## config.mk

```make
export PLATFORM = ihp-sg13g2
export DESIGN_NAME = exec_datapath_flat
export DESIGN_NICKNAME = d
export VERILOG_FILES = /design/src/rtl/exec_datapath_if.sv /design/src/rtl/exec_datapath.sv /design/src/flat_wrapper.sv
export SDC_FILE = /design/constraint.sdc
export NUM_CORES = 2
export LEC_CHECK = 0
export ABC_CLOCK_PERIOD_IN_PS = 1700
export BUFFER_PORTS_ARGS = -buffer_cell sg13g2_buf_2
export CAP_MARGIN = 5
export CORE_ASPECT_RATIO = 1.4
export CORE_MARGIN = 20
export CORE_UTILIZATION = 53
export DETAILED_ROUTE_END_ITERATION = 12
export GPL_TIMING_DRIVEN = 0
export PLACE_DENSITY = 0.79
export SYNTH_ARGS = -nofsm -noshare
export SYNTH_HDL_FRONTEND = slang
export SYNTH_SLANG_ARGS = --single-unit
```

## constraint.sdc

```tcl
create_clock -name clk -period 1.7 [get_ports clk]
set_input_delay 0.34 -clock clk [delete_from_list [all_inputs] [get_ports clk]]
set_output_delay 0.34 -clock clk [all_outputs]
set_load 0.01 [all_outputs]
```

## src/rtl/exec_datapath_if.sv

```systemverilog
// Execute-stage bus between the CPU core (master) and exec_datapath (slave).
// Carries the issued instruction, its operands, the decoded read addresses and the write-back results.
interface exec_datapath_if;
  logic       instr_valid;
  logic [7:0] instruction;
  logic [7:0] pc;
  logic [1:0] reg_addr_0;
  logic [1:0] reg_addr_1;
  logic [7:0] op_a;
  logic [7:0] op_b;
  logic       wb_valid;
  logic       wb_en;
  logic [1:0] wb_addr;
  logic [7:0] wb_data;
  logic       jump;
  logic       overflow;

  modport master (
    output instr_valid, instruction, pc, op_a, op_b,
    input  reg_addr_0, reg_addr_1,
    input  wb_valid, wb_en, wb_addr, wb_data, jump, overflow
  );

  modport slave (
    input  instr_valid, instruction, pc, op_a, op_b,
    output reg_addr_0, reg_addr_1,
    output wb_valid, wb_en, wb_addr, wb_data, jump, overflow
  );
endinterface

```

## src/rtl/exec_datapath.sv

```systemverilog
// Execute/memory stage of the 8-bit 4-register CPU: decoder, ALU and 256x8 data memory.
// Optional macro DMEM_RESET_CLEAR_EN: reset also clears the data memory.
module exec_datapath (
  input  logic           clk,
  input  logic           rst_n,
  exec_datapath_if.slave bus
);
  localparam int unsigned DW         = 8;
  localparam int unsigned RW         = 2;
  localparam int unsigned OPW        = 4;
  localparam int unsigned DMEM_DEPTH = 256;

  localparam logic [OPW-1:0] OP_ADD  = 4'h0;
  localparam logic [OPW-1:0] OP_SUB  = 4'h1;
  localparam logic [OPW-1:0] OP_AND  = 4'h2;
  localparam logic [OPW-1:0] OP_OR   = 4'h3;
  localparam logic [OPW-1:0] OP_XOR  = 4'h4;
  localparam logic [OPW-1:0] OP_SLT  = 4'h5;
  localparam logic [OPW-1:0] OP_SLL  = 4'h6;
  localparam logic [OPW-1:0] OP_SRL  = 4'h7;
  localparam logic [OPW-1:0] OP_MOV  = 4'h8;
  localparam logic [OPW-1:0] OP_ADDI = 4'h9;
  localparam logic [OPW-1:0] OP_LW   = 4'hA;
  localparam logic [OPW-1:0] OP_SW   = 4'hB;
  localparam logic [OPW-1:0] OP_BEQ  = 4'hC;
  localparam logic [OPW-1:0] OP_BNE  = 4'hD;
  localparam logic [OPW-1:0] OP_J    = 4'hE;
  localparam logic [OPW-1:0] OP_JAL  = 4'hF;

  logic [OPW-1:0] w_opcode;
  logic [RW-1:0]  w_fa;
  logic [RW-1:0]  w_fb;
  logic [RW-1:0]  w_ra0;
  logic [RW-1:0]  w_ra1;
  logic [RW-1:0]  w_dest;
  logic           w_we;
  logic [DW-1:0]  w_add;
  logic [DW-1:0]  w_sub;
  logic [DW-1:0]  w_addi;
  logic [DW-1:0]  w_load;
  logic [DW-1:0]  w_result;
  logic           w_ovf;
  logic           w_jump;
  logic           w_mem_we;

  logic [DW-1:0]  r_mem [DMEM_DEPTH];
  logic           r_wb_valid;
  logic           r_wb_en;
  logic [RW-1:0]  r_wb_addr;
  logic [DW-1:0]  r_wb_data;
  logic           r_jump;
  logic           r_ovf;

  assign w_opcode = bus.instruction[7:4];
  assign w_fa     = bus.instruction[3:2];
  assign w_fb     = bus.instruction[1:0];

  // Register-address decode; unused read ports drive 0
  always_comb begin
    w_ra0  = '0;
    w_ra1  = '0;
    w_dest = '0;
    w_we   = 1'b0;
    case (w_opcode)
      OP_ADDI: begin
        w_ra0  = w_fa;
        w_dest = w_fa;
        w_we   = 1'b1;
      end
      OP_LW: begin
        w_ra0  = w_fb;
        w_dest = w_fa;
        w_we   = 1'b1;
      end
      OP_SW: begin
        w_ra0 = w_fb;
        w_ra1 = w_fa;
      end
      OP_BEQ, OP_BNE: begin
        w_ra0 = w_fa;
        w_ra1 = w_fb;
      end
      OP_J: begin
      end
      OP_JAL: begin
        w_dest = 2'b11;
        w_we   = 1'b1;
      end
      default: begin
        w_ra0  = w_fa;
        w_ra1  = w_fb;
        w_dest = w_fa;
        w_we   = 1'b1;
      end
    endcase
  end

  assign bus.reg_addr_0 = w_ra0;
  assign bus.reg_addr_1 = w_ra1;

  assign w_add  = bus.op_a + bus.op_b;
  assign w_sub  = bus.op_a - bus.op_b;
  assign w_addi = bus.op_a + DW'(w_fb);
  assign w_load = r_mem[bus.op_a];

  // ALU, overflow, branch resolution and store enable
  always_comb begin
    w_result = '0;
    w_ovf    = 1'b0;
    w_jump   = 1'b0;
    w_mem_we = 1'b0;
    case (w_opcode)
      OP_ADD: begin
        w_result = w_add;
        w_ovf    = (bus.op_a[7] == bus.op_b[7]) && (w_add[7] != bus.op_a[7]);
      end
      OP_SUB: begin
        w_result = w_sub;
        w_ovf    = (bus.op_a[7] != bus.op_b[7]) && (w_sub[7] != bus.op_a[7]);
      end
      OP_AND:  w_result = bus.op_a & bus.op_b;
      OP_OR:   w_result = bus.op_a | bus.op_b;
      OP_XOR:  w_result = bus.op_a ^ bus.op_b;
      OP_SLT:  w_result = DW'($signed(bus.op_a) < $signed(bus.op_b));
      OP_SLL:  w_result = bus.op_a << bus.op_b[2:0];
      OP_SRL:  w_result = bus.op_a >> bus.op_b[2:0];
      OP_MOV:  w_result = bus.op_b;
      OP_ADDI: begin
        w_result = w_addi;
        // immediate is non-negative, so only a positive-to-negative wrap overflows
        w_ovf    = !bus.op_a[7] && w_addi[7];
      end
      OP_LW:   w_result = w_load;
      OP_SW:   w_mem_we = bus.instr_valid;
      OP_BEQ:  w_jump = (bus.op_a == bus.op_b);
      OP_BNE:  w_jump = (bus.op_a != bus.op_b);
      OP_J:    w_jump = 1'b1;
      OP_JAL: begin
        w_result = bus.pc + DW'(1);
        w_jump   = 1'b1;
      end
      default: w_result = '0;
    endcase
  end

  // Data memory; the load path reads before this edge's store lands
`ifdef DMEM_RESET_CLEAR_EN
  always_ff @(posedge clk or negedge rst_n) begin
    if (!rst_n) begin
      for (int i = 0; i < int'(DMEM_DEPTH); i++) r_mem[i] <= '0;
    end else if (w_mem_we) begin
      r_mem[bus.op_a] <= bus.op_b;
    end
  end
`else
  always_ff @(posedge clk) begin
    if (w_mem_we) r_mem[bus.op_a] <= bus.op_b;
  end
`endif

  // Write-back registers; idle cycles drop strobes and hold payload
  always_ff @(posedge clk or negedge rst_n) begin
    if (!rst_n) begin
      r_wb_valid <= 1'b0;
      r_wb_en    <= 1'b0;
      r_wb_addr  <= '0;
      r_wb_data  <= '0;
      r_jump     <= 1'b0;
      r_ovf      <= 1'b0;
    end else begin
      r_wb_valid <= bus.instr_valid;
      if (bus.instr_valid) begin
        r_wb_en   <= w_we;
        r_wb_addr <= w_dest;
        r_wb_data <= w_result;
        r_jump    <= w_jump;
        r_ovf     <= w_ovf;
      end else begin
        r_wb_en <= 1'b0;
        r_jump  <= 1'b0;
      end
    end
  end

  assign bus.wb_valid = r_wb_valid;
  assign bus.wb_en    = r_wb_en;
  assign bus.wb_addr  = r_wb_addr;
  assign bus.wb_data  = r_wb_data;
  assign bus.jump     = r_jump;
  assign bus.overflow = r_ovf;
endmodule

```

## src/flat_wrapper.sv

```systemverilog
// flat-port wrapper written by rule: the top's interface ports become plain ports
module exec_datapath_flat 
  (clk, rst_n, bus_instr_valid, bus_instruction, bus_pc, bus_op_a, bus_op_b, bus_reg_addr_0, bus_reg_addr_1, bus_wb_valid, bus_wb_en, bus_wb_addr, bus_wb_data, bus_jump, bus_overflow);
  exec_datapath_if bus_i ();
  input  logic clk;
  input  logic rst_n;
  input wire logic [$bits(bus_i.instr_valid)-1:0] bus_instr_valid;
  input wire logic [$bits(bus_i.instruction)-1:0] bus_instruction;
  input wire logic [$bits(bus_i.pc)-1:0] bus_pc;
  input wire logic [$bits(bus_i.op_a)-1:0] bus_op_a;
  input wire logic [$bits(bus_i.op_b)-1:0] bus_op_b;
  output wire logic [$bits(bus_i.reg_addr_0)-1:0] bus_reg_addr_0;
  output wire logic [$bits(bus_i.reg_addr_1)-1:0] bus_reg_addr_1;
  output wire logic [$bits(bus_i.wb_valid)-1:0] bus_wb_valid;
  output wire logic [$bits(bus_i.wb_en)-1:0] bus_wb_en;
  output wire logic [$bits(bus_i.wb_addr)-1:0] bus_wb_addr;
  output wire logic [$bits(bus_i.wb_data)-1:0] bus_wb_data;
  output wire logic [$bits(bus_i.jump)-1:0] bus_jump;
  output wire logic [$bits(bus_i.overflow)-1:0] bus_overflow;
  assign bus_i.instr_valid = bus_instr_valid;
  assign bus_i.instruction = bus_instruction;
  assign bus_i.pc = bus_pc;
  assign bus_i.op_a = bus_op_a;
  assign bus_i.op_b = bus_op_b;
  assign bus_reg_addr_0 = bus_i.reg_addr_0;
  assign bus_reg_addr_1 = bus_i.reg_addr_1;
  assign bus_wb_valid = bus_i.wb_valid;
  assign bus_wb_en = bus_i.wb_en;
  assign bus_wb_addr = bus_i.wb_addr;
  assign bus_wb_data = bus_i.wb_data;
  assign bus_jump = bus_i.jump;
  assign bus_overflow = bus_i.overflow;
  exec_datapath u_core (.clk(clk), .rst_n(rst_n), .bus(bus_i));
endmodule
```

==> qor.yml <==
ys_seq_elements: 2062
pwr-share-clk_pct: 37.9
drive_gt1_share_pct: 15.5
p_int_uw: 98900
grt_pass1_wl_um: 785000
gr-total-overflow: 0
syn_area_mm2: 0.183
fmax_ghz: 0.444
clockBufferDepth: 4
worst_slew_pin_slew_ns: 0.639
wl_per_cell_um: 62.3
cts_root_buffer: "buf_16"
clock_skew_ns: 0.0265
taps: 0
fin_crit_ns: 2.25
ir_drop_mv: 11.7
die_y_um: 735
status: "finished with violations"
final_cell_mix: "mux2_1, dfrbpq_1, tiehi, buf_1, buf_16"
synth_seq_area_share_pct: 55.3
first_pass_iters: 9
r2r_end: "u_core.bus.wb_data[4]"
vias: 74700
setup_viol: 1133
drtIter0Drc: 9714
cts_tree: "done"
path_clk_slew_ns: 0.03
p_sw_share_pct: 17.1
min_from: "bus_op_b[7]"
fp.dieW_um: 536
slew_viol_final: 0
cp.arrival_ns: 2.58
antenna_found_initial: 14
rsz0062_at_grt: "yes"
timing.rr.start: "u_core.r_mem[207][4]"
core_area_mm2: 0.343
cts_buffers: 339
initial_core_util_pct: 53.3
setup_slack_ns: -0.554
fill_cells: 13700
final_cell_area_mm2: 0.229
drcViolationCount: 0
syn_inst: 6720
multiInputGateArea_mm2: 0.0699
crit_fanout: 8
worstSetupPathType: "in2reg"
hold_path_end: "u_core.bus.wb_data[0]"
synth.avg_cell_area_um2: 27.2
slew_headroom_pct: 74.5
p_sw_uw: 20400
seq_power_share_pct: 55.5
layout_commonest_cell: "mux2_1"
io_pins: 53
postRouteAntennaNets: 0
synth_top_cell_by_area: "dfrbpq_1"
combinationalPowerShare_pct: 6.7
worst_hold_slack_ns: 0.248
htreeDepth: 6
violations: "max-fanout violations, negative setup slack"
hp-class: "in2reg"
globalplace.congestion: 0.628
rr_worst_depth: 8
yosys_most_used_dff: "dfrbpq_1"
reg2reg_slack_ns: -0.28
io_buffers: 29
drv_cap: 0
place_hpwl_um: 463000
final_util_pct: 66.7
via_per_inst: 7.57
num-nets-final: 9878
synth.distinct_cells: 39
clock-sinks: 2062
min_period_over_period_pct: 133
finalPower_uw: 119000
final_hold_viol_count: 0
regArea_mm2: 0.101
p_leak_uw: 9.25
grt_max_degree: 17
die_area_mm2: 0.394
power.density_mw_per_mm2: 521
placed_area_mm2: 0.201
start_kind: "input port"
first_global_vias: 68500
hold-path-cell-count: 4
yosysWarnings: 1
ys_top_cells_by_area: "dfrbpq_1, mux2_1, mux4_1"
routed_wl_um: 615000
fanout_violations: 3
required_ns: 2.03
rows: 183
track_usage_pct: 19.3
synth_top_area_share_pct: 55.3
insertion_delay_ns: 0.47
critPathLaunch: "bus_op_a[3]"
endpoint_kind: "register"
synthToLayoutAreaGrowth_pct: 25.3
-- cell type report --
type / count / share of cell area (%)
Multi-Input combinational cell: 3790 / 30.5
Sequential cell: 2062 / 44.1
Clock buffer: 345 / 6.84
Buffer: 837 / 6.60
Clock inverter: 1 / 0.00317
Tie cell: 2048 / 6.49
Antenna cell: 14 / 0.0333
Inverter: 26 / 0.0753
Timing Repair Buffer: 739 / 5.30
-- per-layer routing --
metal	vias up	GRT usage (%)	routed length, um
Metal5	-	0.407	8800
Metal3	6184	26.1	228000
Metal1	31100	-	-
Metal4	788	10.2	117000
Metal2	36600	42.8	262000
-- logic make-up (layout without fill, tap and decap cells) --
group / Yosys count / count (layout) / synth area share (%)
flops: 2062 / 2062 / 55.3
simple gates: 732 / 732 / 3.59
compound gates: 411 / 411 / 2.32
other cells: 1 / 2062 / 0.00397
buf+inv: 867 / 1948 / 6.71
mux: 2618 / 2618 / 31.9
xor+xnor: 29 / 29 / 0.230
-- cell usage after synthesis, drive strengths merged (20+ instances only) --
library cell / count
mux2: 2082
xnor2: 20
dfrbpq: 2062
nor2b: 38
nor2: 329
nand3: 54
nand2: 103
nor4: 33
nand2b: 55
a21oi: 101
o21ai: 100
a221oi: 27
a22oi: 169
inv: 26
mux4: 536
or2: 25
buf: 841
nand4: 32
-- per-stage QoR --
stage / worst slack [ns] / setup TNS (ns) / instances
2_1_floorplan: 0.0187 / 0 / 8767
3_3_place_gp: -1.79 / -976.57 / 8796
3_5_place_dp: -3.56 / -4239.41 / 9266
4_1_cts: -0.362 / -2.70 / 9737
5_1_grt: -0.374 / -7.56 / 9853
6_report: -0.554 / -66.89 / 9862
-- repair_timing --
item	CTS	global route
hold endpoints to repair	3	0
endpoints found under the setup margin	2062	1198
gates resized for setup	932	182
setup buffers	122	119
hold buffers	3	0
pin swaps	113	80
-- power by group through the flow --
stage / Sequential, uW / Clock (uW) / Combinational, uW
detailed placement: 66700 / 0 / 6480
global placement: 66700 / 0 / 5710
floorplan: 66700 / 0 / 3510
finish: 66200 / 45200 / 7950
global route: 66200 / 46200 / 8050
CTS: 66200 / 44500 / 7270
-- how the worst max path moves through the flow --
stage / end / slack [ns] / depth (start not counted)
after floorplan: u_core.bus.wb_data[1] / 0.02 / 10
after global placement: u_core.bus.wb_data[3] / -1.79 / 13
after detailed placement: u_core.bus.wb_data[0] / -3.56 / 15
after CTS: u_core.bus.wb_data[3] / -0.36 / 16
after global routing: u_core.bus.wb_data[3] / -0.37 / 16
final: u_core.bus.wb_data[3] / -0.55 / 16
-- critical path, cell delays in order --
cell and delay, ns:
buf_8 0.08, buf_8 0.09, buf_8 0.08, and2_1 0.09
buf_8 0.09, buf_16 0.09, buf_8 0.11, buf_16 0.12
buf_8 0.12, buf_16 0.12, a22oi_1 0.28, a21oi_2 0.18
nor4_2 0.32, o21ai_1 0.14, o21ai_1 0.21, a22oi_1 0.09
-- sequential cells by signal, summed over array words and instances (netlist names) --
name                 cells
u_core.bus.wb_en         1
u_core.bus.overflow      1
u_core.r_mem          2048
u_core.bus.jump          1
u_core.bus.wb_valid      1
u_core.bus.wb_data       8
u_core.bus.wb_addr       2
Power figures use the tool's default switching activity.
